`config.mk`:
```
export PLATFORM = asap7
export DESIGN_NAME = tag_mem_array_responder
export DESIGN_NICKNAME = d
export VERILOG_FILES = /design/src/rtl/tag_mem_array_responder.sv
export SDC_FILE = /design/constraint.sdc
export NUM_CORES = 2
export LEC_CHECK = 0
export ABC_CLOCK_PERIOD_IN_PS = 1135
export BUFFER_PORTS_ARGS = -buffer_cell BUFx2_ASAP7_75t_R
export CORE_MARGIN = 1.5
export CORE_UTILIZATION = 65
export CORNER = TC
export DETAILED_ROUTE_END_ITERATION = 16
export PLACE_DENSITY = 0.87
export SLEW_MARGIN = 15
export SYNTH_ARGS = -nofsm -noshare
export SYNTH_HDL_FRONTEND = slang
export SYNTH_SLANG_ARGS = --single-unit
```
`constraint.sdc`:
```
# times in ps, capacitances in fF
create_clock -name clk -period 1135 [get_ports clk]
set_input_delay 227 -clock clk [delete_from_list [all_inputs] [get_ports clk]]
set_output_delay 227 -clock clk [all_outputs]
set_load 1 [all_outputs]
```
`src/rtl/tag_mem_array_responder.sv`:
```
// Tag memory responder: decodes the precharge/sense/write handshake and holds the
// EPC, sensor 1 and sensor 2 word banks with per-word valid bits.
module tag_mem_array_responder #(
  parameter int unsigned DEPTH   = 64,
  parameter int unsigned ADDR_W  = 6,
  parameter int unsigned TIMEOUT = 8
) (
  input  logic              clk,
  input  logic              reset_n,
  input  logic [2:0]        mem_sel,
  input  logic [ADDR_W-1:0] mem_address,
  input  logic              PC_B,
  input  logic              WE,
  input  logic              SE,
  input  logic [1:0]        RorW,
  input  logic [15:0]       mem_data_in,
  output logic [15:0]       mem_read_out,
  output logic              busy,
  output logic              access_done,
  output logic              err_sel,
  output logic              err_addr,
  output logic              err_proto
);

  localparam int unsigned CntW = $clog2(TIMEOUT + 1);

  typedef enum logic [1:0] {StIdle, StPre, StRecover} state_e;

  state_e              state_q, state_d;
  logic [1:0]          bank_q, bank_d;
  logic [ADDR_W-1:0]   addr_q, addr_d;
  logic                op_rd_q, op_rd_d;
  logic [CntW-1:0]     cnt_q, cnt_d;
  logic [15:0]         rdata_q, rdata_d;
  logic                done_q, done_d;
  logic                err_sel_q, err_sel_d;
  logic                err_addr_q, err_addr_d;
  logic                err_proto_q, err_proto_d;
  logic                wr_en;

  logic [15:0]         mem_q   [3][DEPTH];
  logic [DEPTH-1:0]    valid_q [3];

  // Start-edge decode shared by IDLE and the re-precharge path in PRE.
  logic       op_start, sel_onehot, addr_ok, start_ok;
  logic [1:0] sel_idx;
  logic [15:0] rd_word;

  always_comb begin
    sel_idx    = 2'd0;
    sel_onehot = 1'b1;
    case (mem_sel)
      3'b001:  sel_idx = 2'd0;
      3'b010:  sel_idx = 2'd1;
      3'b100:  sel_idx = 2'd2;
      default: sel_onehot = 1'b0;
    endcase
    op_start = !PC_B && (RorW == 2'b01 || RorW == 2'b10);
    addr_ok  = 32'(mem_address) < DEPTH;
    start_ok = op_start && sel_onehot && addr_ok;
    rd_word  = '0;
    if (sel_onehot && addr_ok && valid_q[sel_idx][mem_address]) begin
      rd_word = mem_q[sel_idx][mem_address];
    end
  end

  always_comb begin
    state_d     = state_q;
    bank_d      = bank_q;
    addr_d      = addr_q;
    op_rd_d     = op_rd_q;
    cnt_d       = cnt_q;
    rdata_d     = rdata_q;
    done_d      = 1'b0;
    err_sel_d   = err_sel_q;
    err_addr_d  = err_addr_q;
    err_proto_d = err_proto_q;
    wr_en       = 1'b0;

    unique case (state_q)
      StIdle, StPre: begin
        if (!PC_B) begin
          cnt_d = '0;
          if (RorW == 2'b11) begin
            err_proto_d = 1'b1;
            state_d     = StIdle;
          end else if (op_start) begin
            if (!sel_onehot) begin
              err_sel_d = 1'b1;
              state_d   = StIdle;
            end else if (!addr_ok) begin
              err_addr_d = 1'b1;
              rdata_d    = '0;
              state_d    = StIdle;
            end
          end
          if (start_ok) begin
            bank_d  = sel_idx;
            addr_d  = mem_address;
            op_rd_d = (RorW == 2'b01);
            state_d = StPre;
            if (RorW == 2'b01) rdata_d = rd_word;
          end
        end else if (state_q == StPre) begin
          if ((WE && SE) || (WE && op_rd_q) || (SE && !op_rd_q)) begin
            err_proto_d = 1'b1;
            cnt_d       = '0;
            state_d     = StIdle;
          end else if (WE || SE) begin
            // Legal strobe for the latched op; write commits on this edge.
            wr_en   = WE;
            done_d  = 1'b1;
            cnt_d   = '0;
            state_d = StRecover;
          end else if (cnt_q == CntW'(TIMEOUT - 1)) begin
            err_proto_d = 1'b1;
            cnt_d       = '0;
            state_d     = StIdle;
          end else begin
            cnt_d = cnt_q + CntW'(1);
          end
        end
      end
      StRecover: begin
        if (!WE && !SE && RorW == 2'b00) state_d = StIdle;
      end
      default: state_d = StIdle;
    endcase
  end

  always_ff @(posedge clk) begin
    if (!reset_n) begin
      state_q     <= StIdle;
      bank_q      <= '0;
      addr_q      <= '0;
      op_rd_q     <= 1'b0;
      cnt_q       <= '0;
      rdata_q     <= '0;
      done_q      <= 1'b0;
      err_sel_q   <= 1'b0;
      err_addr_q  <= 1'b0;
      err_proto_q <= 1'b0;
      for (int b = 0; b < 3; b++) valid_q[b] <= '0;
    end else begin
      state_q     <= state_d;
      bank_q      <= bank_d;
      addr_q      <= addr_d;
      op_rd_q     <= op_rd_d;
      cnt_q       <= cnt_d;
      rdata_q     <= rdata_d;
      done_q      <= done_d;
      err_sel_q   <= err_sel_d;
      err_addr_q  <= err_addr_d;
      err_proto_q <= err_proto_d;
      if (wr_en) valid_q[bank_q][addr_q] <= 1'b1;
    end
  end

  // Array contents survive reset; only the valid bits are cleared.
  always_ff @(posedge clk) begin
    if (reset_n && wr_en) mem_q[bank_q][addr_q] <= mem_data_in;
  end

  assign mem_read_out = rdata_q;
  assign busy         = (state_q != StIdle);
  assign access_done  = done_q;
  assign err_sel      = err_sel_q;
  assign err_addr     = err_addr_q;
  assign err_proto    = err_proto_q;

endmodule

```
Word-level counts from Yosys, hierarchy flattened
Memories as Yosys holds them, arrays and structs flattened.
Cells that the tools add are included.
{"block": "word_totals", "register_bits": 34, "latchBits": 0, "ramBits": 3264, "romBits": 0, "out_inout_bits": 21, "wordCells": 127, "mem_count": 2}
{"memory": "mem_q", "depth": 3, "word_bits": 1024, "rd": 1, "rd_ports_with_merged_regs": 0, "write_ports": 1, "line": "41", "source": "logic [15:0] mem_q [3][DEPTH];"}
{"memory": "valid_q", "depth": 3, "word_bits": 64, "rd": 1, "rd_ports_with_merged_regs": 0, "write_ports": 3, "line": "42", "source": "logic [DEPTH-1:0] valid_q [3];"}
{"block": "op_classes", "addsub": 1, "n_mul": 0, "div_mod_pow": 0, "n_lt_le_gt_ge": 6, "eq_ne": 17, "n_shift": 0, "mux": 51, "bitwise": 8, "n_reduce_logical": 33}
{"op": "$mux W1024", "n": 1}
{"op": "$mux W64", "n": 3}
{"op": "$bmux W16 S6", "n": 1}
{"op": "$demux W16 S6", "n": 1}
{"op": "$mux W16", "n": 6}
{"op": "$reduce_or A64 Y1", "n": 1}
{"op": "$mux W2", "n": 11}
{"op": "$mux W4", "n": 5}
{"op": "$mux W1", "n": 19}
{"op": "$ne A5 B5 Y1 const B", "n": 3}
{"op": "$reduce_and A5 Y1", "n": 3}
{"op": "$ge A7 B7 Y1 const B", "n": 2}
{"op": "$lt A6 B7 Y1 const B", "n": 2}
{"op": "$not A6 Y7", "n": 2}
{"op": "$logic_and A1 B1 Y1", "n": 11}
{"op": "$pmux W2 S2", "n": 2}
{"op": "$lt A7 B1 Y1 const B", "n": 1}
{"op": "$bmux W1 S6", "n": 1}
{"op": "$demux W1 S6", "n": 1}
{"op": "$eq A2 B2 Y1 const B", "n": 3}
{"op": "$ge A6 B1 Y1 const B", "n": 1}
{"op": "$ne A3 B3 Y1 const B", "n": 2}
{"op": "$not A1 Y1", "n": 6}
{"op": "$reduce_or A5 Y1", "n": 1}
{"op": "other kinds (18)", "n": 27}

Depth between registers and ports, before layout
{"block": "depth", "word_depth": 12, "ltp_mapped": 14}

Worst setup path after synthesis
No wires, ideal clock.
{"block": "synth_path", "path_kind": "input to register", "from": "in mem_sel[0]", "to": "reg rdata_q[12] (netlist: mem_read_out[12])", "setup_ps": 19.8, "arrival_time_ps": 556.5, "slack_ps": 558.7, "cell_stages": 13, "path_cell_list": "BUFx3 OR3x1 BUFx6f BUFx12f BUFx12f BUFx3 AND2x2 OR3x1 OA211x2 OR4x1 AOI221x1 AO211x2 AO31x2"}
{"block": "synth_via", "elab_chain_len": 9}
{"element": "start: declaration", "line": "10", "source": "input logic [2:0] mem_sel,"}
{"element": "$eq A3 B3 Y1 or $eq A3 B2 Y1 (tied branches)", "line": "52", "source": "case (mem_sel)"}
{"element": "$pmux W2 S2", "line": "52"}
{"element": "$mem_v2 Z3 W1024 or $mem_v2 Z3 W64 (tied branches)"}
{"element": "$bmux W16 S6 or $bmux W1 S6 (tied branches)", "line": "63, 62"}
{"element": "$mux W16 (not written as such) or $mux W1 (tied branches)", "line": "63, 62"}
{"element": "$mux W16 (not written as such) or $logic_and A1 B1 Y1 (tied branches)", "line": "63, 62"}
{"element": "$mux W16", "line": "62", "source": "if (sel_onehot && addr_ok && valid_q[sel_idx][mem_address]) begin"}
{"element": "$mux W16", "line": "102", "source": "if (RorW == 2'b01) rdata_d = rd_word;"}
{"element": "$mux W16", "line": "97", "source": "if (start_ok) begin"}
{"element": "end signal: assignment", "line": "150", "source": "rdata_q <= rdata_d;"}
{"element": "end: declaration", "line": "34", "source": "logic [15:0] rdata_q, rdata_d;"}
Parallel ways exist; a longest one is shown, timed or not. The select of a mux whose other input is x is not followed.
A chain may end at the register's enable or synchronous reset.

Worst setup path after layout
{"block": "layout_path", "from": "in mem_sel[1]", "to": "reg rdata_q[1] (netlist: mem_read_out[1])"}
Same word-level chain as after synthesis.

==> reports/qor.txt <==
Leakage - 2240 nW
Die ar. - 0.00374 mm²
Slew Limit Fails - 0
YS warnings - 1
Remaining antenna violation count - 0
Chip height - 61.2 µm
DR DRC count - 0
Worst slew pin tran - 302 ps
Initial Util - 65.5%
FF+latch area - 962 µm²
Final setup TNS - 0 ps
Arrival time worst endpoint - 922 ps
Count of final hold-check violations - 0
CP required - 1247 ps
H-Tree Depth - 4
Peak Freq - 1230 MHz
CP dominant cell by count - AO21x1
Status - finished clean
First-pass GRT wire length - 80900 µm
Cell Area, Placed - 0.00212 mm²
Period Utilization, post-route - 71.4%
Total power - 0.00693 W
Synth cell types - 50
CP cell instances - BUFx3, INVx3, OR3x2, BUFx10, BUFx24, AND2x2, OA33x2, AO21x1, AND4x1, AOI22x1, AND5x1, AO21x1
Post-CTS setup buffer count - 0
Initial drt markers - 4416
CP Class - input port to flip-flop
Final setup violating endpoints - 0
CP peak stage delay - 115 ps
Worst-skew pair later-pin latency - 134 ps
GP Congestion - 0.629
Hold bufs inserted after CTS - 0
CTS Sinks - 3298
Cell Area, Synth - 0.00220 mm²
CTS root buf - BUFx16f
Cells after Synth - 17100
Gr ovfl total - 0
Post-CTS sizing - 0
Row cnt - 214
Number of iterations in the first detailed-routing pass - 7
Fillers - 16000
Post-layout instance area - 0.00222 mm²
Final WL - 56500 µm
Total number of vias - 155000
Mean Syn Cell Area - 0.128 µm²
Post-synth ARST share - 0%
Max cap viols - 0
Vias in the first global route - 133000
Crit end category - flip-flop
Worst min path class - flip-flop to flip-flop
Worst vdd ir - 1.85 mV
Nets - 16000
Synth Flop Type - DFFHQNx1
CP max FO - 99
Area added between synthesis and finish - 1.20%
Setup crit start kind - input port
TritonCTS Buffers - 171
# diodes - 0
GRT Util Overall - 17.3%
Register clock-pin slew on the reported worst setup and hold paths - 17 ps
Unrepaired setup endpoints after global routing - false
Die W - 61.2 µm
Buffer depth of the longest clock path - 4
Post-DP HPWL - 33000 µm
Clk_skew - 17.2 ps
Area of the multi-input gates - 0.00108 mm²
Largest net degree at the start of global routing - 169
Core Util, Final - 66.3%
Crit-path slowest cell - OR3x2
Seq/Total Area, Yosys - 43.7%
PortBufs - 51
Vias/cell - 9.27
CTS tree - done
Layout cell share with drive strength beyond 1 - 24.3%
#FFs+latches synth - 3298
Syn_nets - 17200
Period minus WS final - 810 ps
Rel. slew slack - 5.56%
Core Footprint - 0.00336 mm²
Power Dens Cells - 3120 mW/mm²
IO Pins - 53
Routed length per instance - 3.38 µm
worst max-delay path, delay by kind of cell:
family                 cells  cell delay [ps]
AND/OR/NAND/NOR            4              238
AO/OA/AOI/OAI              4              119
buffers and inverters      4              235
layout make-up:
cell class / count / share of cell area (%)
multi-input cells: 11400 / 48.5
flip-flops and latches: 3298 / 43.2
clock buffers: 268 / 4.11
repair buffers: 306 / 1.60
inverters: 713 / 1.42
well taps: 644 / 0.844
clock inverters: 44 / 0.327
tie cells: 1 / 0.00197
sequential cells by signal (all words and copies together) (netlist names):
register	count
mem_q	3072
err_sel	1
valid_q	192
access_done	1
cnt_q	4
err_proto	1
bank_q	2
addr_q	6
op_rd_q	1
state_q	2
mem_read_out	16
synth_stat cells, types with 12 or more instances:
master,number,area share (%)
AND2x2,1055,4.2
AND3x1,820,3.3
AND4x1,93,0.43
AND5x1,48,0.25
AO21x1,2617,10
AO221x1,92,0.61
AO222x2,12,0.095
AO32x1,72,0.38
AOI211x1,41,0.33
AOI21x1,44,0.23
AOI22x1,13,0.086
BUFx2,1514,5.0
BUFx3,131,0.52
BUFx4f,12,0.064
BUFx6f,16,0.11
DFFHQNx1,3298,44
INVx1,709,1.4
NAND2x1,1959,7.8
NOR2x1,1692,6.7
OA211x2,630,3.3
OA21x2,1351,6.3
OA33x2,140,0.93
OAI21x1,129,0.68
OR2x2,31,0.12
OR3x1,349,1.4
OR4x1,161,0.75
power by group:
group / switching, W / total [W] / internal [W]
Combinational: 0.000280 / 0.000421 / 0.000140
Clock: 0.00126 / 0.00307 / 0.00182
Sequential: 0.00000315 / 0.00344 / 0.00343
Total: 0.00154 / 0.00693 / 0.00539
cells in the final DEF (no fill, tap or decap), types with 11 or more instances in the layout:
cell / count
AO21x1: 2617
OR3x1: 348
OR4x1: 161
OR2x2: 31
OA33x2: 140
AOI221x1: 11
BUFx16f: 19
BUFx24: 181
DFFHQNx1: 3298
AND2x2: 1055
AND4x1: 93
OA21x2: 1351
INVx1: 703
BUFx6f: 49
BUFx10: 43
AND5x1: 48
BUFx5: 15
AO222x2: 12
INVx3: 24
AO221x1: 92
AO32x1: 72
BUFx4f: 37
AOI21x1: 44
OA211x2: 630
AND3x1: 820
BUFx3: 176
NAND2x1: 1959
AOI211x1: 41
OAI21x1: 129
BUFx2: 48
NOR2x1: 1692
AOI22x1: 13
layer usage:
layer | global-route usage [%] | wire length, µm | vias up
M1 | - | - | 55400
M2 | 39.1 | 16900 | 83700
M3 | 34.3 | 26200 | 14500
M4 | 7.00 | 11000 | 1258
M5 | 4.10 | 2190 | 84
M6 | 0.0261 | 97 | 10
M7 | 0.129 | 58 | -
stage by stage:
step	hold WS, ps	cells	worst slack (ps)
2_1_floorplan	49.5	17100	559
3_3_place_gp	50.7	16400	258
3_5_place_dp	51.4	16400	249
4_1_cts	51.5	16700	396
5_1_grt	53.0	16700	376
6_report	51.4	16700	325
logic make-up after synthesis:
logic type | count (synthesis) | share of synthesized area, %
and+or+nand+nor | 6230 | 25.1
AOI/OAI and AO/OA | 5214 | 24.0
DFF | 3298 | 43.7
buffers and inverters | 2392 | 7.21
xor gates and xnor gates | 2 | 0.0146
other | 1 | 0.00199
worst paths after layout:
| kind | cells past startpoint | from | slack (ps) | endpoint |
|---|---|---|---|---|
| setup reg to reg | 9 | op_rd_q | 500 | mem_q[1][741] |
| hold reg to reg | 1 | valid_q[1][16] | 51 | valid_q[1][16] |
| setup / recovery | 12 | mem_sel[1] | 325 | mem_read_out[1] |
| hold / removal | 1 | valid_q[1][16] | 51 | valid_q[1][16] |
Note: power is estimated with default switching activity, not from simulation.
